The PDK used here is IHP SG13G2 with a modified .lib file: the timing, capacitance and power values were changed, while the .lef, .gds and wire RC files are unchanged. All results below are for the modified .lib, and differ from what the original PDK gives.

**src/rtl/spm_pkg.sv**
```systemverilog
// Shared definitions for the serial-product deserializer.
//   SPM_WIDTH         : default multiplicand width; products are 2*SPM_WIDTH bits
//   spm_deser_state_t : deserializer FSM states
package spm_pkg;

  localparam int SPM_WIDTH = 32;

  typedef enum logic [1:0] {
    IDLE    = 2'd0,
    CAPTURE = 2'd1,
    HOLD    = 2'd2
  } spm_deser_state_t;

endpackage

```
**src/rtl/spm_prod_deser.sv**
```systemverilog
// Collects the LSB-first serial product stream of an spm multiplier array
// into a parallel word and holds it behind a valid/ready handshake.
//
// Parameters:
//   WIDTH       : multiplicand width; product width PW = 2*WIDTH
// Ports:
//   clk         : clock, all state changes on the rising edge
//   rst         : asynchronous active-low reset
//   start       : one-cycle pulse, p carries product bit 0 in that cycle
//   p           : serial product bit, LSB first
//   busy        : high while bits are being captured
//   prod_valid  : high while a completed product is held
//   prod_ready  : consumer accepts prod when high together with prod_valid
//   prod        : assembled product, stable while prod_valid is high
//   overrun     : sticky flag, set when a start had to be dropped
//   prod_parity : XOR of all prod bits (only with SPM_DESER_PARITY_EN defined)
//
// Build option: define SPM_DESER_PARITY_EN to add the prod_parity output.
module spm_prod_deser
  import spm_pkg::*;
#(
  parameter int WIDTH = SPM_WIDTH
) (
  input  logic               clk,
  input  logic               rst,
  input  logic               start,
  input  logic               p,
  output logic               busy,
  output logic               prod_valid,
  input  logic               prod_ready,
  output logic [2*WIDTH-1:0] prod,
  output logic               overrun
`ifdef SPM_DESER_PARITY_EN
  ,
  output logic               prod_parity
`endif
);

  localparam int PW = 2 * WIDTH;
  localparam int IW = $clog2(PW);
  localparam int CW = IW + 1;
  localparam logic [CW-1:0] LAST_BIT = CW'(PW - 1);

  spm_deser_state_t state, state_nxt;
  logic [CW-1:0]    cnt;
  logic [PW-1:0]    prod_nxt;
  logic             load_first;
  logic             cap_bit;
  logic             drop_start;

  // State register.
  always_ff @(posedge clk or negedge rst) begin
    if (!rst) begin
      state <= IDLE;
    end else begin
      state <= state_nxt;
    end
  end

  // Next state and datapath controls. A start taken in HOLD together with the
  // handshake reloads bit 0 directly, so back-to-back products lose no cycle.
  always_comb begin
    state_nxt  = state;
    load_first = 1'b0;
    cap_bit    = 1'b0;
    drop_start = 1'b0;
    case (state)
      IDLE: begin
        if (start) begin
          load_first = 1'b1;
          state_nxt  = CAPTURE;
        end
      end
      CAPTURE: begin
        cap_bit    = 1'b1;
        drop_start = start;
        if (cnt == LAST_BIT) begin
          state_nxt = HOLD;
        end
      end
      HOLD: begin
        if (prod_ready) begin
          if (start) begin
            load_first = 1'b1;
            state_nxt  = CAPTURE;
          end else begin
            state_nxt = IDLE;
          end
        end else begin
          drop_start = start;
        end
      end
      default: begin
        state_nxt = IDLE;
      end
    endcase
  end

  // Only the addressed bit changes; the rest of prod keeps its old value.
  always_comb begin
    prod_nxt = prod;
    if (load_first) begin
      prod_nxt[0] = p;
    end else if (cap_bit) begin
      prod_nxt[cnt[IW-1:0]] = p;
    end
  end

  // Product word and bit counter.
  always_ff @(posedge clk or negedge rst) begin
    if (!rst) begin
      prod <= '0;
      cnt  <= '0;
    end else begin
      prod <= prod_nxt;
      if (load_first) begin
        cnt <= CW'(1);
      end else if (cap_bit) begin
        cnt <= cnt + CW'(1);
      end
    end
  end

  // Sticky overrun flag, cleared only by reset.
  always_ff @(posedge clk or negedge rst) begin
    if (!rst) begin
      overrun <= 1'b0;
    end else if (drop_start) begin
      overrun <= 1'b1;
    end
  end

`ifdef SPM_DESER_PARITY_EN
  // Parity is taken from the next prod value so it lands in the same cycle as prod.
  always_ff @(posedge clk or negedge rst) begin
    if (!rst) begin
      prod_parity <= 1'b0;
    end else begin
      prod_parity <= ^prod_nxt;
    end
  end
`endif

  assign busy       = (state == CAPTURE);
  assign prod_valid = (state == HOLD);

endmodule

```
**config.mk**
```make
export PLATFORM = ihp-sg13g2
export DESIGN_NAME = spm_prod_deser
export DESIGN_NICKNAME = d
export VERILOG_FILES = /design/src/rtl/spm_pkg.sv /design/src/rtl/spm_prod_deser.sv
export SDC_FILE = /design/constraint.sdc
export NUM_CORES = 1
export LEC_CHECK = 0
export BUFFER_PORTS_ARGS = -buffer_cell sg13g2_buf_2
export CORE_ASPECT_RATIO = 2
export CORE_MARGIN = 20
export CORE_UTILIZATION = 45
export DETAILED_ROUTE_END_ITERATION = 12
export GPL_ROUTABILITY_DRIVEN = 1
export LIB_FILES = /design/modified/sg13g2_stdcell_typ_1p20V_25C.lib
export PLACE_DENSITY = 0.78
export SETUP_SLACK_MARGIN = 0.02
export SLEW_MARGIN = 20
export SYNTH_ARGS = -nofsm -noshare
export SYNTH_HDL_FRONTEND = slang
export SYNTH_SLANG_ARGS = --single-unit
```
**constraint.sdc**
```tcl
create_clock -name clk -period 1 [get_ports clk]
set_clock_uncertainty 0.05 [all_clocks]
set_input_delay 0.2 -clock clk [delete_from_list [all_inputs] [get_ports clk]]
set_output_delay 0.2 -clock clk [all_outputs]
set_load 0.005 [all_outputs]
```
**ihp-sg13g2_excerpts/config.mk**
```make
# Some lines of ihp-sg13g2/config.mk
# The design's config.mk overrides what is set with ?=.
export DONT_USE_CELLS += \
sg13g2_lgcp_1 \
sg13g2_sighold \
sg13g2_slgcp_1 \
sg13g2_dfrbp_2
export IO_PLACER_V ?= Metal2
export IO_PLACER_H ?= Metal3
export MIN_ROUTING_LAYER    ?= Metal2
export MAX_ROUTING_LAYER    ?= Metal5
```
**ihp-sg13g2_excerpts/tech.lef**
```lef
# Some lines of ihp-sg13g2/lef/sg13g2_tech.lef
LAYER Metal2
  TYPE ROUTING ;
  DIRECTION VERTICAL ;
  PITCH 0.48 ;
  WIDTH 0.20 ;
END Metal2
LAYER Metal3
  TYPE ROUTING ;
  DIRECTION HORIZONTAL ;
  PITCH 0.42 ;
  WIDTH 0.20 ;
END Metal3
LAYER Metal4
  TYPE ROUTING ;
  DIRECTION VERTICAL ;
  PITCH 0.48 ;
  WIDTH 0.20 ;
END Metal4
LAYER Metal5
  TYPE ROUTING ;
  DIRECTION HORIZONTAL ;
  PITCH 0.42 ;
  WIDTH 0.20 ;
END Metal5
# Some lines of ihp-sg13g2/lef/sg13g2_stdcell.lef
SITE CoreSite
  CLASS CORE ;
  SIZE 0.48 BY 3.78 ;
END CoreSite
```
**ihp-sg13g2_excerpts/setRC.tcl**
```tcl
# Some lines of ihp-sg13g2/setRC.tcl
# Resistance in kohm and capacitance in pF, per um of wire. Final timing uses extracted values instead.
set_layer_rc -layer Metal2 -resistance 2.53519E-03 -capacitance 1.69121E-04
set_layer_rc -layer Metal3 -resistance 1.54329E-03 -capacitance 1.82832E-04
set_layer_rc -layer Metal4 -resistance 6.31424E-04 -capacitance 1.66454E-04
set_layer_rc -layer Metal5 -resistance 6.84051E-04 -capacitance 8.57431E-05
set_wire_rc -signal -resistance 2.07259E-03 -capacitance 1.73072E-04
set_wire_rc -clock -resistance 2.48603E-03 -capacitance 1.44812E-04
```
**ihp-sg13g2_excerpts/modified/cells.lib**
```liberty
/* modified .lib (not the original values) */
/* An excerpt, not the whole library; the values are the modified ones that the flow read. It holds,
   for a selection of cell families, the type with the most instances after synthesis of run 1. Some
   cells of the worst setup path after synthesis of run 1 are included. Delay tables are given for
   some arcs of that path, cut to the rows and columns near its slews and loads. Of an arc's
   conditions, only those that set its delay on the path are kept. The other tables are samples, cut
   to their first index points. Other cells, attributes and tables are omitted. */
/* /design/modified/sg13g2_stdcell_typ_1p20V_25C.lib (modified) */
library (sg13g2_stdcell_typ_1p20V_25C) {
  delay_model : table_lookup;
  capacitive_load_unit (1,pf);
  leakage_power_unit : "1pW";
  time_unit : "1ns";
  voltage_unit : "1V";
  input_threshold_pct_fall : 50;
  input_threshold_pct_rise : 50;
  nom_voltage : 1.2;
  output_threshold_pct_fall : 50;
  output_threshold_pct_rise : 50;
  slew_lower_threshold_pct_fall : 20;
  slew_lower_threshold_pct_rise : 20;
  slew_upper_threshold_pct_fall : 80;
  slew_upper_threshold_pct_rise : 80;
  power_lut_template (POWER_7x7ds1) {
    variable_1 : input_transition_time;
    variable_2 : total_output_net_capacitance;
  }
  lu_table_template (TIMING_DELAY_7x7ds1) {
    variable_1 : input_net_transition;
    variable_2 : total_output_net_capacitance;
  }
  power_lut_template (passive_POWER_7x1ds1) {
    variable_1 : input_transition_time;
  }
  cell (sg13g2_a21o_1) {
    area : 12.7008;
    cell_leakage_power : 77.565;
    pin (X) {
      direction : "output";
      function : "((A1*A2)+B1)";
      timing () {
        related_pin : "A1";
        timing_sense : positive_unate;
        timing_type : combinational;
        cell_rise (TIMING_DELAY_7x7ds1) {
          index_1 ("0.0186, 0.0966");
          index_2 ("0.001, 0.0234");
          values ( \
            "0.0654226, 0.122683", \
            "0.0944808, 0.151842" \
          );
        }
      }
    }
    pin (A1) {
      direction : "input";
      capacitance : 0.00244582;
      rise_capacitance : 0.00243898;
      fall_capacitance : 0.00245267;
    }
    pin (A2) {
      direction : "input";
      capacitance : 0.00252661;
      rise_capacitance : 0.00256625;
      fall_capacitance : 0.00248695;
    }
    pin (B1) {
      direction : "input";
      capacitance : 0.00236847;
      rise_capacitance : 0.00242636;
      fall_capacitance : 0.00231058;
    }
  }
  cell (sg13g2_and3_2) {
    area : 12.7008;
    cell_leakage_power : 118.839;
    pin (X) {
      direction : "output";
      function : "(A*B*C)";
      timing () {
        related_pin : "A";
        timing_sense : positive_unate;
        timing_type : combinational;
        cell_rise (TIMING_DELAY_7x7ds1) {
          index_1 ("0.0186, 0.0966");
          index_2 ("0.001, 0.0468, 0.078");
          values ( \
            "0.115421, 0.206658, 0.253804", \
            "0.151087, 0.243011, 0.289815" \
          );
        }
      }
    }
    pin (A) {
      direction : "input";
      capacitance : 0.00252892;
      rise_capacitance : 0.00252522;
      fall_capacitance : 0.00253261;
    }
    pin (B) {
      direction : "input";
      capacitance : 0.00249872;
      rise_capacitance : 0.00254512;
      fall_capacitance : 0.00245232;
    }
    pin (C) {
      direction : "input";
      capacitance : 0.00250256;
      rise_capacitance : 0.0025601;
      fall_capacitance : 0.00244502;
    }
  }
  cell (sg13g2_buf_1) {
    area : 7.2576;
    cell_leakage_power : 83.8409;
    pin (X) {
      direction : "output";
      function : "A";
    }
    pin (A) {
      direction : "input";
      capacitance : 0.00203705;
      rise_capacitance : 0.00206346;
      fall_capacitance : 0.00201065;
    }
  }
  cell (sg13g2_buf_8) {
    area : 23.5872;
    pin (X) {
      direction : "output";
      function : "A";
      timing () {
        related_pin : "A";
        timing_sense : positive_unate;
        timing_type : combinational;
        cell_rise (TIMING_DELAY_7x7ds1) {
          index_1 ("0.0186, 0.0966");
          index_2 ("0.001, 0.1872");
          values ( \
            "0.0435789, 0.100395", \
            "0.0730692, 0.130802" \
          );
        }
      }
    }
    pin (A) {
      direction : "input";
      capacitance : 0.0077092;
      rise_capacitance : 0.00783797;
      fall_capacitance : 0.00758045;
    }
  }
  cell (sg13g2_dfrbpq_1) {
    area : 48.9888;
    cell_leakage_power : 347.151;
    pin (Q) {
      direction : "output";
      function : "IQ";
      timing () {
        related_pin : "CLK";
        timing_sense : non_unate;
        timing_type : rising_edge;
        cell_fall (TIMING_DELAY_7x7ds1) {
          index_1 ("0.0186, 0.0966");
          index_2 ("0.001, 0.0234");
          values ( \
            "0.103371, 0.140109", \
            "0.128569, 0.165392" \
          );
        }
      }
    }
    pin (CLK) {
      direction : "input";
      capacitance : 0.0034621;
      rise_capacitance : 0.00371169;
      fall_capacitance : 0.00317091;
      internal_power () {
        rise_power (passive_POWER_7x1ds1) {
          index_1 ("0.0186, 0.0966");
          values ( \
            "0.0175644, 0.0169502" \
          );
        }
      }
    }
    pin (D) {
      direction : "input";
      capacitance : 0.00177452;
      rise_capacitance : 0.00176191;
      fall_capacitance : 0.00178715;
    }
    pin (RESET_B) {
      direction : "input";
      capacitance : 0.00635832;
      rise_capacitance : 0.00637074;
      fall_capacitance : 0.00634798;
    }
    ff (IQ,IQN) {
      clear : "RESET_B'";
      clocked_on : "CLK";
      next_state : "D";
    }
  }
  cell (sg13g2_inv_1) {
    area : 5.4432;
    cell_leakage_power : 36.5419;
    pin (Y) {
      direction : "output";
      function : "!(A)";
    }
    pin (A) {
      direction : "input";
      capacitance : 0.0028101;
      rise_capacitance : 0.00286082;
      fall_capacitance : 0.0027594;
    }
  }
  cell (sg13g2_inv_4) {
    area : 10.8864;
    pin (Y) {
      direction : "output";
      function : "!(A)";
      timing () {
        related_pin : "A";
        timing_sense : negative_unate;
        timing_type : combinational;
        cell_rise (TIMING_DELAY_7x7ds1) {
          index_1 ("0.0186, 0.0966, 0.174");
          index_2 ("0.001, 0.0936");
          values ( \
            "0.0143706, 0.0725923", \
            "0.0267168, 0.109069", \
            "0.032655, 0.137892" \
          );
        }
      }
    }
    pin (A) {
      direction : "input";
      capacitance : 0.0109967;
      rise_capacitance : 0.0111939;
      fall_capacitance : 0.0107994;
    }
  }
  cell (sg13g2_mux2_1) {
    area : 18.144;
    cell_leakage_power : 93.6088;
    pin (X) {
      direction : "output";
      function : "(!S*A0)+(S*A1)";
      timing () {
        related_pin : "S";
        timing_sense : negative_unate;
        timing_type : combinational;
        when : "(A0 * !A1)";
        cell_fall (TIMING_DELAY_7x7ds1) {
          index_1 ("0.0966, 0.174, 0.3294");
          index_2 ("0.001, 0.0234");
          values ( \
            "0.137594, 0.190398", \
            "0.154613, 0.207322", \
            "0.179026, 0.23181" \
          );
        }
      }
      internal_power () {
        related_pin : "S";
        rise_power (POWER_7x7ds1) {
          index_1 ("0.0186, 0.0966");
          index_2 ("0.001, 0.0234");
          values ( \
            "0.00962138, 0.0100248", \
            "0.00952456, 0.00990753" \
          );
        }
      }
    }
    pin (A0) {
      direction : "input";
      capacitance : 0.00344788;
      rise_capacitance : 0.00350053;
      fall_capacitance : 0.00339522;
    }
    pin (A1) {
      direction : "input";
      capacitance : 0.00357692;
      rise_capacitance : 0.00362936;
      fall_capacitance : 0.00352448;
    }
    pin (S) {
      direction : "input";
      capacitance : 0.00626238;
      rise_capacitance : 0.00631977;
      fall_capacitance : 0.006205;
    }
  }
  cell (sg13g2_nand2b_2) {
    area : 14.5152;
    pin (Y) {
      direction : "output";
      function : "!(!A_N*B)";
      timing () {
        related_pin : "A_N";
        timing_sense : positive_unate;
        timing_type : combinational;
        cell_fall (TIMING_DELAY_7x7ds1) {
          index_1 ("0.0186, 0.0966");
          index_2 ("0.001, 0.0468");
          values ( \
            "0.0715816, 0.159998", \
            "0.104029, 0.192636" \
          );
        }
      }
    }
    pin (A_N) {
      direction : "input";
      capacitance : 0.0020457;
      rise_capacitance : 0.00207584;
      fall_capacitance : 0.00201557;
    }
    pin (B) {
      direction : "input";
      capacitance : 0.00522256;
      rise_capacitance : 0.00530879;
      fall_capacitance : 0.00513633;
    }
  }
  cell (sg13g2_nand3_1) {
    area : 9.072;
    cell_leakage_power : 44.4642;
    pin (Y) {
      direction : "output";
      function : "!(A*B*C)";
      timing () {
        related_pin : "B";
        timing_sense : negative_unate;
        timing_type : combinational;
        cell_fall (TIMING_DELAY_7x7ds1) {
          index_1 ("0.0186, 0.0966, 0.174");
          index_2 ("0.001, 0.0234");
          values ( \
            "0.0453176, 0.160347", \
            "0.0674058, 0.189605", \
            "0.0819714, 0.216419" \
          );
        }
      }
    }
    pin (A) {
      direction : "input";
      capacitance : 0.00267819;
      rise_capacitance : 0.00271164;
      fall_capacitance : 0.00264473;
    }
    pin (B) {
      direction : "input";
      capacitance : 0.00279883;
      rise_capacitance : 0.00289687;
      fall_capacitance : 0.00270079;
    }
    pin (C) {
      direction : "input";
      capacitance : 0.00277063;
      rise_capacitance : 0.00288323;
      fall_capacitance : 0.00265802;
    }
  }
  cell (sg13g2_nor2_1) {
    area : 7.2576;
    cell_leakage_power : 33.9986;
    pin (Y) {
      direction : "output";
      function : "!(A+B)";
      internal_power () {
        related_pin : "B";
        rise_power (POWER_7x7ds1) {
          index_1 ("0.0186, 0.0966");
          index_2 ("0.001, 0.0234, 0.039");
          values ( \
            "0.00347819, 0.00412875, 0.00413265", \
            "0.0033483, 0.00373434, 0.00378965" \
          );
        }
      }
    }
    pin (A) {
      direction : "input";
      capacitance : 0.003588;
      rise_capacitance : 0.00355437;
      fall_capacitance : 0.00362163;
    }
    pin (B) {
      direction : "input";
      capacitance : 0.00344449;
      rise_capacitance : 0.00353147;
      fall_capacitance : 0.0033575;
    }
  }
  cell (sg13g2_nor3_1) {
    area : 9.072;
    pin (Y) {
      direction : "output";
      function : "!(A+B+C)";
      timing () {
        related_pin : "C";
        timing_sense : negative_unate;
        timing_type : combinational;
        cell_rise (TIMING_DELAY_7x7ds1) {
          index_1 ("0.0966, 0.174");
          index_2 ("0.001, 0.0234");
          values ( \
            "0.0783294, 0.279614", \
            "0.0944697, 0.309334" \
          );
        }
      }
    }
    pin (A) {
      direction : "input";
      capacitance : 0.00355296;
      rise_capacitance : 0.00350475;
      fall_capacitance : 0.00360115;
    }
    pin (B) {
      direction : "input";
      capacitance : 0.00356627;
      rise_capacitance : 0.00355493;
      fall_capacitance : 0.00357762;
    }
    pin (C) {
      direction : "input";
      capacitance : 0.00342054;
      rise_capacitance : 0.00351189;
      fall_capacitance : 0.00332918;
    }
  }
  cell (sg13g2_o21ai_1) {
    area : 9.072;
    cell_leakage_power : 58.2544;
    pin (Y) {
      direction : "output";
      function : "!((A1+A2)*B1)";
      timing () {
        related_pin : "A1";
        timing_sense : negative_unate;
        timing_type : combinational;
        cell_rise (TIMING_DELAY_7x7ds1) {
          index_1 ("0.0186, 0.0966, 0.174");
          index_2 ("0.001, 0.0234");
          values ( \
            "0.0414417, 0.138649", \
            "0.0591159, 0.15874", \
            "0.0706081, 0.175934" \
          );
        }
      }
    }
    pin (A1) {
      direction : "input";
      capacitance : 0.00431558;
      rise_capacitance : 0.00443415;
      fall_capacitance : 0.00419702;
    }
    pin (A2) {
      direction : "input";
      capacitance : 0.00427597;
      rise_capacitance : 0.00451525;
      fall_capacitance : 0.00403668;
    }
    pin (B1) {
      direction : "input";
      capacitance : 0.00410833;
      rise_capacitance : 0.00422351;
      fall_capacitance : 0.00399314;
    }
  }
  cell (sg13g2_xnor2_1) {
    area : 14.5152;
    cell_leakage_power : 75.9591;
    pin (Y) {
      direction : "output";
      function : "!(A^B)";
      timing () {
        related_pin : "A";
        timing_sense : non_unate;
        timing_type : combinational;
        cell_rise (TIMING_DELAY_7x7ds1) {
          index_1 ("0.0186, 0.0966, 0.174");
          index_2 ("0.001, 0.0234");
          values ( \
            "0.0538521, 0.184551", \
            "0.0811184, 0.216397", \
            "0.0980567, 0.243903" \
          );
        }
      }
    }
    pin (A) {
      direction : "input";
      capacitance : 0.00719589;
      rise_capacitance : 0.00723837;
      fall_capacitance : 0.00715341;
    }
    pin (B) {
      direction : "input";
      capacitance : 0.00651304;
      rise_capacitance : 0.0065403;
      fall_capacitance : 0.00648577;
    }
  }
}
```
Results with the modified .lib:
### The excerpt's cells in the synthesized netlist of run 1

Cells by type:

| cell | number | total area (um^2) |
|---|---|---|
| dfrbpq_1 | 74 | 3,625.2 |
| nor2_1 | 70 | 508.0 |
| mux2_1 | 64 | 1,161.2 |
| buf_1 | 15 | 108.9 |
| nand3_1 | 9 | 81.6 |
| buf_8 | 6 | 141.5 |
| xnor2_1 | 4 | 58.1 |
| o21ai_1 | 3 | 27.2 |
| a21o_1 | 2 | 25.4 |
| nor3_1 | 2 | 18.1 |
| inv_1 | 2 | 10.9 |
| nand2b_2 | 1 | 14.5 |
| and3_2 | 1 | 12.7 |
| inv_4 | 1 | 10.9 |
| other types (12) | 35 | 346.6 |
| total | 289 | 6,150.8 |

### Worst setup path after synthesis of run 1, arc by arc

No wires, ideal clock.

| start of the path | value |
|---|---|
| kind | reg2reg |
| launch clock arrival | 0.0000 ns |

Arc by arc:

| cell | timing arc | transitions | input slew (ns) | fanout | load capacitance (pF) | arc delay (ns) |
|---|---|---|---|---|---|---|
| dfrbpq_1 | CLK->Q | rise->fall | 0.0000 | 3 | 0.0074 | 0.1078 |
| nand2b_2 | A_N->Y | fall->fall | 0.0219 | 6 | 0.0321 | 0.1330 |
| inv_4 | A->Y | fall->rise | 0.0937 | 6 | 0.0223 | 0.0450 |
| buf_8 | A->X | rise->rise | 0.0368 | 10 | 0.0307 | 0.0596 |
| nand3_1 | B->Y | rise->fall | 0.0230 | 3 | 0.0131 | 0.1092 |
| nor3_1 | C->Y | fall->rise | 0.1111 | 1 | 0.0063 | 0.1298 |
| mux2_1 | S->X | rise->fall | 0.1268 | 1 | 0.0018 | 0.1461 |

| at the end point | value |
|---|---|
| arrival | 0.7303 ns |
| data required time | 0.8695 ns |
| path slack | 0.1392 ns |

Results with the modified .lib:
==> results of run 1 <==
==> state kept, by name (all words and copies together) (netlist names) <==
name,cells
cnt,7
overrun,1
state,2
prod,64
==> logic make-up after synthesis <==
kind of cell,synth area share (%)
flip-flops,58.94
AND/OR/NAND/NOR,14.40
AO/OA/AOI/OAI,0.8555
multiplexers,18.88
XOR/XNOR,1.416
buffers and inverters,5.516
==> layout by cell type, fill, tap and decap left out <==
cell and instances:
nor3_1 1, xor2_1 2, nor2_2 1, and2_1 1
inv_2 1, dfrbpq_1 74, nor3_2 1, nor2b_2 1
a21o_1 2, o21ai_1 3, nand3_1 9, buf_16 16
and3_2 1, nand2_1 6, nand4_1 4, nand3b_1 1
nor4_2 1, nor4_1 1, nand2b_1 5, nand2b_2 1
nor2_1 69, buf_2 86, xnor2_1 4, buf_8 1
buf_1 45, mux2_1 64, inv_1 2, buf_4 8
inv_4 1, nor2b_1 6
==> worst max path at each step <==
stage	from	to	slack [ns]
finish	cnt[5]$_DFFE_PN0P_	prod[49]$_DFFE_PN0P_	0.09
global route	cnt[5]$_DFFE_PN0P_	prod[17]$_DFFE_PN0P_	0.007
CTS	cnt[2]$_DFFE_PN0P_	cnt[6]$_DFFE_PN0P_	0.05
detailed placement	cnt[2]$_DFFE_PN0P_	cnt[6]$_DFFE_PN0P_	0.05
global placement	cnt[2]$_DFFE_PN0P_	prod[31]$_DFFE_PN0P_	0.06
floorplan	state[1]$_DFFE_PN0P_	prod[47]$_DFFE_PN0P_	0.14
==> where the power goes <==
part	switching (W)	internal [W]
registers	0.000542	0.00894
logic	0.00139	0.00174
clock network	0.000997	0.00297
total	0.00293	0.0137
==> timing repair <==
item | 4_1_cts | 5_1_grt
endpoints found under the setup margin | 0 | 19
setup buffers | 0 | 5
gates resized for setup | 0 | 8
==> metrics by stage <==
step	instance area (sq um)	utilization [%]	cells	worst slack, ns	hold WS (ns)
final	7827	58.67	418	0.09251	0.09557
after global routing	7827	58.67	418	0.007358	0.08269
after CTS	7760	58.17	413	0.04973	0.08437
after detailed placement	6924	51.90	390	0.04732	0.1405
after global placement	6924	51.90	390	0.05617	0.1406
after floorplan	6151	-	289	0.1392	0.1389
==> per-layer routing <==
layer | up-vias | track usage, % | wire, microns
Metal4 | 0 | 0 | 404
Metal1 | 1273 | - | -
Metal3 | 53 | 8.808 | 4510
Metal2 | 1108 | 20.94 | 7358
Metal5 | - | 0 | 0
==> area by class of cell <==
| type | instances | share of cell area [%] |
|---|---|---|
| Inverter | 4 | 0.3709 |
| Clock buffer | 23 | 10.69 |
| Sequential cell | 74 | 46.31 |
| Timing Repair Buffer | 133 | 14.51 |
| Multi-Input combinational cell | 184 | 28.12 |
==> results by group, run 1 <==
Critical path
  • Worst flop-to-flop path startpoint: cnt[5]$_DFFE_PN0P_
  • Crit path cell chain: nor2b_1 > nand3_1 > buf_1 > nor2_1 > mux2_1
  • CP delay by family, top: simple AND/OR/NAND/NOR gates
  • Critical Path RT: 1.08 ns
  • RR Endpoint: prod[49]$_DFFE_PN0P_
  • Crit end category: flip-flop
  • Crit path depth: 5
  • Crit-path max cell delay: 0.18 ns
  • Worst setup SP type: flip-flop
  • Slack of the worst reg-to-reg path: 0.09 ns
  • Reg2Reg Depth: 5
  • CP bufs+invs: 1
  • Setup Crit Path Kind: reg2reg
  • WP data arrival: 0.98 ns
  • CP max-delay cell: dfrbpq_1
  • CP max FO: 8

Clock network
  • Clk root buf: buf_8
  • CTS tree: built
  • Maximum clock insertion buffer count: 2
  • Worst skew pair latency: 0.21 ns
  • Clock Sinks: 74
  • Hold-fix buffers, CTS: 0
  • CTS clk-pin slew, worst paths: 0.02 ns
  • # H-tree levels: 4
  • Num CTS Buffers: 17

Synth
  • Post-Syn Nets: 294
  • Synth area leaders: dfrbpq_1 59%, mux2_1 19%, nor2_1 8.3%, buf_8 2.3%, buf_1 1.8%
  • Yosys warning count: 1
  • Yosys top cell by area: dfrbpq_1
  • Synth Instances: 289
  • Seq/Total Area, Yosys: 58.94%
  • Share of the synthesized area in the top cell type: 58.94%
  • Number of synthesized register bits: 74
  • Commonest cells in the netlist: 74 x dfrbpq_1, 70 x nor2_1, 64 x mux2_1, 15 x buf_1, 9 x nand3_1
  • Top-count cell post-synth: dfrbpq_1
  • Distinct cells, synth: 26
  • Mean Syn Cell Area: 21.28 sq um
  • Ys flop type: dfrbpq_1
  • Syn Std Cell Area: 6151 sq um

Status
  • Status: complete, but fails checks
  • Violated checks: max-fanout violations

Global route
  • Gr ovfl total: 0
  • Largest net degree at the start of global routing: 17
  • Gr usage total: 7.006%
  • Vias in the first global route: 2,510
  • First-pass GRT wire length: 18,680 microns
  • Initial antenna violation count: 0

Final layout
  • Share of layout cells above drive strength 1: 28.47%
  • Register area: 3625 sq um
  • Multi-input logic area: 2201 sq um
  • Final nets: 419
  • Filler cell count in the final layout: 687
  • Diode count: 0
  • Area Overhead vs Synth: 27.26%

Placed design
  • IO buf count: 71
  • Detailed Place HPWL: 9650 microns
  • Routability cong.: 0.5239

Hold path
  • Hold path cells: 2
  • Worst hold path type: in2reg
  • Hold EP: overrun$_DFFE_PN0P_
  • Hold path start: start

Route
  • Final WL: 12,270 microns
  • Routed Antenna Nets: 0
  • Via count: 2,434
  • Avg WL per Cell: 29.36 microns
  • # DRC: 0
  • Via/cell ratio: 5.823
  • DRT Pass-1 Iters: 4
  • Initial drt markers: 154

Timing
  • Relative slew margins: 90.46%
  • Fmax: 1102 MHz
  • Final period util: 90.75%
  • RSZ-0062 raised after global routing: yes
  • Max-fanout violation count: 1
  • Final setup vio count: 0
  • Min Clock Period, post-route: 0.9075 ns
  • Worst-Margin Slew: 0.2391 ns
  • Max Slew Vio Count: 0
  • Post-Route Setup TNS: 0 ns
  • Hold Violations, Final: 0

Floorplanning
  • Die height: 205.3 microns
  • Die area: 25,190 sq um
  • Boundary pin count: 72
  • Core Region: 13,340 sq um
  • Tap Count: 0
  • Die X: 122.7 microns
  • Row count: 43
  • Starting Density: 46.10%

Power
  • Worst vdd rail ir drop: 0.01104 V
  • Total power divided by cell area: 2118 nW/um^2
  • Tot Pwr: 0.01658 W
  • P_leak: 203.6 nW

Run
  • Max cap viols: 0
Note: power is estimated with default switching activity, not from simulation.
==> run 2, diff against run 1 <==
--- a/config.mk
+++ b/config.mk
@@ -8,11 +8,11 @@
 export BUFFER_PORTS_ARGS = -buffer_cell sg13g2_buf_2
 export CORE_ASPECT_RATIO = 2
 export CORE_MARGIN = 20
-export CORE_UTILIZATION = 45
+export CORE_UTILIZATION = 39
 export DETAILED_ROUTE_END_ITERATION = 12
 export GPL_ROUTABILITY_DRIVEN = 1
 export LIB_FILES = /design/modified/sg13g2_stdcell_typ_1p20V_25C.lib
-export PLACE_DENSITY = 0.78
+export PLACE_DENSITY = 0.7
 export SETUP_SLACK_MARGIN = 0.02
 export SLEW_MARGIN = 20
 export SYNTH_ARGS = -nofsm -noshare
==> constraint.sdc (replaced) <==
create_clock -name clk -period 1 [get_ports clk]
set_clock_uncertainty 0.05 [all_clocks]
set_input_delay 0.2 -clock clk [delete_from_list [all_inputs] [get_ports clk]]
set_output_delay 0.2 -clock clk [all_outputs]
set_load 0.01 [all_outputs]
Results with the modified .lib:
==> run 2 against run 1 <==
Effect of this change:
- core utilization shrank 8.3 points
- sequential power is essentially flat
- critical endpoint is now prod[14]$_DFFE_PN0P_
- power grew 0.49%
- routed wire length shrank 1.3%
- critical path type unchanged
- critical path depth is the same
- the run still ends with max-fanout violations unresolved
==> results by group, run 2 (same netlist as run 1, synthesis figures left out) <==
Status
  • Status: complete, but fails checks
  • Violated checks: max-fanout violations

Timing
  • RSZ-0062 raised after global routing: yes
  • Max-fanout violation count: 1 (unchanged)
  • Final setup vio count: 0 (unchanged)
  • Post-Route Setup TNS: 0 ns (unchanged)
  • Worst-Margin Slew: 0.2131 ns (-0.02602 ns)
  • Fmax: 1086 MHz (-1.5%)
  • Relative slew margins: 91.50% (+1.0 points)
  • Min Clock Period, post-route: 0.9212 ns (+0.01370 ns)
  • Max Slew Vio Count: 0 (unchanged)
  • Final period util: 92.12% (+1.4 points)
  • Hold Violations, Final: 0 (unchanged)
  • WHS: 0.09394 ns (-0.001626 ns)

Floorplanning
  • Die area: 28,030 sq um (+11%)
  • Tap Count: 0 (unchanged)
  • Row count: 46 (+7.0%)
  • Die X: 128.8 microns (+5.0%)
  • Starting Density: 40.05% (-6.1 points)
  • Boundary pin count: 72 (unchanged)
  • Die height: 217.6 microns (+6.0%)
  • Core Region: 15,360 sq um (+15%)

Global route
  • Layer with the highest usage: Metal2
  • Vias in the first global route: 2,484 (-1.0%)
  • Routing usage on Metal2: 17.07% (-3.9 points)
  • Gr usage total: 6.203% (-0.80 points)
  • Initial antenna violation count: 0 (unchanged)
  • First-pass GRT wire length: 18,320 microns (-2.0%)
  • GRT Metal3 Usage: 8.552% (-0.26 points)
  • Largest net degree at the start of global routing: 17 (unchanged)
  • Gr ovfl total: 0 (unchanged)
  • Global Route Metal4 Usage: 0% (unchanged)

Route
  • Via count: 2,374 (-2.5%)
  • DRT Pass-1 Iters: 4 (unchanged)
  • # DRC: 0 (unchanged)
  • Routed Antenna Nets: 0 (unchanged)
  • Avg WL per Cell: 29.68 microns (+1.1%)
  • Initial drt markers: 148 (-3.9%)
  • Via/cell ratio: 5.819 (about the same)
  • Final WL: 12,110 microns (-1.3%)

Final layout
  • Most frequent cells in the layout: 75 x buf_2, 74 x dfrbpq_1, 69 x nor2_1
  • Final nets: 409 (-2.4%)
  • Filler cell count in the final layout: 848 (+23%)
  • Share of layout cells above drive strength 1: 25.98% (-2.5 points)
  • Number of flip-flops in the largest register: 64 (unchanged)
  • Diode count: 0 (unchanged)
  • Largest register by flop count: prod
  • Area Overhead vs Synth: 25.72%
  • Most common cell after layout, fill and taps aside: buf_2
  • Regs by FF count: prod: 64 flops, cnt: 7 flops, state: 2 flops
  • Finished Cell Area: 7733 sq um (-1.2%)

Critical path
  • CP max-delay cell: dfrbpq_1
  • WP data arrival: 1.00 ns (+0.02 ns)
  • Setup Crit Path Kind: reg2reg
  • Reg2Reg Depth: 5 (unchanged)
  • CP max FO: 8 (unchanged)
  • Crit path cell chain: nor2b_1 > nand3_1 > buf_1 > nor2_1 > mux2_1
  • Crit end category: flip-flop
  • Crit-path max cell delay: 0.16 ns (-0.02 ns)
  • Worst setup SP type: flip-flop
  • Critical Path RT: 1.08 ns (about the same)

Power
  • P_leak: 260.7 nW (+28%)
  • Power Internal: 0.01359 W (-0.48%)
  • Comb power frac: 19.3% (+0.5 points)
  • Worst vdd rail ir drop: 0.009816 V (-11%)
  • Net Switching: 0.003071 W (+5.0%)
  • Sw Ratio: 18.44% (+0.79 points)
  • Total power divided by cell area: 2154 nW/um^2 (+1.7%)
  • Clock power frac: 24.0% (about the same)
  • Flop pwr share: 56.7% (-0.5 points)

Clock network
  • Clk root buf: buf_8
  • Maximum clock insertion buffer count: 2 (unchanged)
  • CTS clk-pin slew, worst paths: 0.02 ns (about the same)
  • Worst skew pair latency: 0.21 ns (about the same)
  • Num CTS Buffers: 17 (unchanged)
  • Clock Sinks: 74 (unchanged)
  • CTS tree: built
  • Post-CTS Setup Inserts: 0 (unchanged)
  • Hold-fix buffers, CTS: 0 (unchanged)
  • # H-tree levels: 4 (unchanged)

Placed design
  • IO buf count: 71 (unchanged)
  • Dpl cell area: 6893 sq um (-0.45%)
  • Detailed Place HPWL: 9505 microns (-1.5%)
  • Routability cong.: 0.5012 (-4.3%)

Hold path
  • Worst hold path type: in2reg
  • Hold path cells: 2 (unchanged)

Run
  • Max cap viols: 0 (unchanged)
==> run 2: power by group through the flow <==
stage	Clock [W]	Combinational, W	Sequential (W)
final	0.00400	0.00321	0.00945
after global routing	0.00415	0.00351	0.00957
after CTS	0.00403	0.00327	0.00947
after detailed placement	0	0.00324	0.00950
after global placement	0	0.00319	0.00951
after floorplan	0	0.00200	0.00951
==> run 2: final cells by class <==
type                       instances  area [sq um]  area share (%)
sequential                        74          3625           46.88
multi-input combinational        184          2190           28.32
clock buffer                      23         836.4           10.82
inverter                           4         29.03          0.3754
timing repair buffer             123          1052           13.61
==> run 2: worst max-delay path, delay by kind of cell, from the launching register on <==
kind,cells,cell delay (ns)
buffers and inverters,1,0.13
DFF,1,0.16
muxes,1,0.15
and+or+nand+nor,3,0.35
==> run 2: metal layers <==
layer	wire length (microns)	share of wire, %
Metal4	245	2.0
Metal3	4698	39
Metal2	7163	59
Metal5	0	0
==> run 2: final timing paths <==
kind                       slack, ns                 from              endpoint
setup / recovery                0.08   cnt[3]$_DFFE_PN0P_  prod[14]$_DFFE_PN0P_
hold / removal                  0.09                start   overrun$_DFFE_PN0P_
setup reg to reg                0.08   cnt[3]$_DFFE_PN0P_  prod[14]$_DFFE_PN0P_
hold reg to reg                 0.15  overrun$_DFFE_PN0P_   overrun$_DFFE_PN0P_
max in group asynchronous       0.48                  rst  prod[58]$_DFFE_PN0P_
min in group asynchronous       0.20                  rst  prod[26]$_DFFE_PN0P_
==> run 2: per-stage QoR <==
step / power [W] / utilization [%] / worst slack (ns) / std cells
floorplan: 0.01151 / - / 0.1370 / 289
global placement: 0.01270 / 44.88 / 0.08100 / 385
detailed placement: 0.01274 / 44.88 / 0.09378 / 385
CTS: 0.01677 / 50.33 / 0.07841 / 408
global route: 0.01724 / 50.35 / 0.01577 / 408
finish: 0.01666 / 50.35 / 0.07881 / 408
==> run 2: repair_timing <==
item / in CTS / in global routing
setup endpoints to repair: 0 / 4
resized for setup: 0 / 1
endpoints found under the hold margin: 0 / 0
==> run 3, diff against run 2 <==
--- a/config.mk
+++ b/config.mk
@@ -12,6 +12,7 @@
 export DETAILED_ROUTE_END_ITERATION = 12
 export GPL_ROUTABILITY_DRIVEN = 1
 export LIB_FILES = /design/modified/sg13g2_stdcell_typ_1p20V_25C.lib
+export MAX_ROUTING_LAYER = Metal4
 export PLACE_DENSITY = 0.7
 export SETUP_SLACK_MARGIN = 0.02
 export SLEW_MARGIN = 20
Results with the modified .lib:
==> run 3 against run 2 <==
Effect of this change:
- the run still ends with max-fanout violations unresolved
- flip-flop and latch count unchanged
- critical path depth is 1 lower
- sequential share of layout area unchanged
- first-iteration DRC count rose by 8.1%
- setup slack got worse by 0.0035 ns
- design area unchanged
- fmax is 0.38% lower
- sequential power barely moved
- largest power group unchanged
- highest routed layer unchanged
==> results by group, run 3 (same netlist as run 1, synthesis figures left out) <==
Status
  • Status: complete, but fails checks
  • Violated checks: max-fanout violations

Critical path
  • Reg2Reg Depth: 4 (-1)
  • CP Capture Point: prod[47]$_DFFE_PN0P_
  • Worst setup path start: cnt[2]$_DFFE_PN0P_
  • Crit path cell chain: and3_2 > nand3_1 > nor3_1 > mux2_1
  • Crit-path max cell delay: 0.17 ns (about the same)
  • CP max FO: 8 (unchanged)
  • Crit end category: flip-flop
  • Critical Path RT: 1.08 ns (about the same)
  • Setup Crit Path Kind: reg2reg
  • WP data arrival: 1.00 ns (about the same)
  • Worst flop-to-flop path startpoint: cnt[2]$_DFFE_PN0P_
  • Slack of the worst reg-to-reg path: 0.08 ns (about the same)
  • Worst setup SP type: flip-flop
  • RR Endpoint: prod[47]$_DFFE_PN0P_
  • CP max-delay cell: dfrbpq_1

Timing
  • Relative slew margins: 91.53% (about the same)
  • Final period util: 92.47% (+0.35 points)
  • Final setup vio count: 0 (unchanged)
  • Post-route worst setup slack: 0.07527 ns (-0.003546 ns)
  • RSZ-0062 raised after global routing: yes
  • Fmax: 1081 MHz (-0.38%)
  • Max Slew Vio Count: 0 (unchanged)
  • Min Clock Period, post-route: 0.9247 ns (+0.003546 ns)
  • Hold Violations, Final: 0 (unchanged)
  • Worst-Margin Slew: 0.2123 ns (-0.0007958 ns)
  • Post-Route Setup TNS: 0 ns (unchanged)
  • Max-fanout violation count: 1 (unchanged)

Floorplanning
  • Boundary pin count: 72 (unchanged)
  • Tap Count: 0 (unchanged)
  • Die height: 217.6 microns (unchanged)
  • Row count: 46 (unchanged)
  • Starting Density: 40.05% (unchanged)
  • Die area: 28,030 sq um (unchanged)
  • Core Region: 15,360 sq um (unchanged)
  • Die X: 128.8 microns (unchanged)

Hold path
  • Hold path start: start
  • Worst hold path type: in2reg

Route
  • DRT Pass-1 Iters: 4 (unchanged)
  • Initial drt markers: 160 (+8.1%)
  • Routed Antenna Nets: 0 (unchanged)
  • Via/cell ratio: 5.868 (+0.84%)
  • Avg WL per Cell: 29.72 microns (+0.16%)
  • Final WL: 12,130 microns (+0.16%)
  • Via count: 2,394 (+0.84%)
  • # DRC: 0 (unchanged)

Global route
  • Largest net degree at the start of global routing: 17 (unchanged)
  • Initial antenna violation count: 0 (unchanged)
  • First-pass GRT wire length: 18,340 microns (+0.12%)
  • Vias in the first global route: 2,507 (+0.93%)
  • Gr usage total: 8.520% (+2.3 points)
  • Gr ovfl total: 0 (unchanged)

Clock network
  • CTS clk-pin slew, worst paths: 0.02 ns (about the same)
  • # H-tree levels: 4 (unchanged)
  • Post-CTS Setup Inserts: 0 (unchanged)
  • Clock Sinks: 74 (unchanged)
  • Num CTS Buffers: 17 (unchanged)
  • Maximum clock insertion buffer count: 2 (unchanged)
  • Worst skew pair latency: 0.21 ns (about the same)
  • Clk root buf: buf_8
  • CTS tree: built

Final layout
  • Diode count: 0 (unchanged)
  • Most frequent cells in the layout: 75 x buf_2, 74 x dfrbpq_1, 69 x nor2_1
  • Regs by FF count: prod: 64 flops, cnt: 7 flops, state: 2 flops
  • Share of layout cells above drive strength 1: 25.98% (unchanged)
  • Final nets: 409 (unchanged)
  • Number of flip-flops in the largest register: 64 (unchanged)
  • Largest register by flop count: prod
  • Most common cell after layout, fill and taps aside: buf_2
  • Area Overhead vs Synth: 25.72% (unchanged)

Run
  • Max cap viols: 0 (unchanged)

Placed design
  • IO buf count: 71 (unchanged)
  • Routability cong.: 0.6239 (+24%)
  • Place WS: 0.09378 ns (unchanged)
  • Detailed Place HPWL: 9505 microns (unchanged)

Power
  • Worst vdd rail ir drop: 0.009810 V (about the same)
  • P_leak: 260.7 nW (unchanged)
  • Total power divided by cell area: 2154 nW/um^2 (about the same)
-- run 3: area by class of cell --
| class | count | area, sq um |
|---|---|---|
| Multi-Input combinational cell | 184 | 2190 |
| Inverter | 4 | 29.03 |
| Sequential cell | 74 | 3625 |
| Timing Repair Buffer | 123 | 1052 |
| Fill cell | 848 | 7624 |
| Clock buffer | 23 | 836.4 |
-- run 3: worst min-delay path by stage --
stage / endpoint / cells after the start
4_1_cts: overrun$_DFFE_PN0P_ / 2
2_1_floorplan: overrun$_DFFE_PN0P_ / 1
3_5_place_dp: overrun$_DFFE_PN0P_ / 1
3_3_place_gp: overrun$_DFFE_PN0P_ / 1
6_report: overrun$_DFFE_PN0P_ / 2
5_1_grt: overrun$_DFFE_PN0P_ / 2
-- run 3: metrics by stage --
step | utilization [%] | std cells | hold WS (ns) | area, sq um | total power [W]
2_1_floorplan | - | 289 | 0.1503 | 6151 | 0.01151
3_3_place_gp | 44.88 | 385 | 0.1421 | 6893 | 0.01270
3_5_place_dp | 44.88 | 385 | 0.1446 | 6893 | 0.01274
4_1_cts | 50.33 | 408 | 0.08798 | 7729 | 0.01677
5_1_grt | 50.35 | 408 | 0.09268 | 7733 | 0.01723
6_report | 50.35 | 408 | 0.09340 | 7733 | 0.01665
-- run 3: worst max-delay path: cells and delay by family, from the launching register on --
family,cells,cell delay [ns]
multiplexers,1,0.15
AND/OR/NAND/NOR,3,0.48
flip-flops,1,0.17
-- run 3: timing repair --
item,4_1_cts,5_1_grt
endpoints found under the setup margin,0,4
resized for setup,0,1
hold buffers,0,0
-- run 3: report_power, final --
group          switching [W]  internal, W
logic                0.00153      0.00167
clock network        0.00102      0.00297
registers           0.000513      0.00894
total                0.00307       0.0136
-- run 3: routing by layer --
layer	up-vias	track usage [%]	wire length, microns
Metal4	0	0	104
Metal5	-	-	0
Metal2	1116	17.02	7278
Metal3	19	8.539	4743
Metal1	1259	-	-
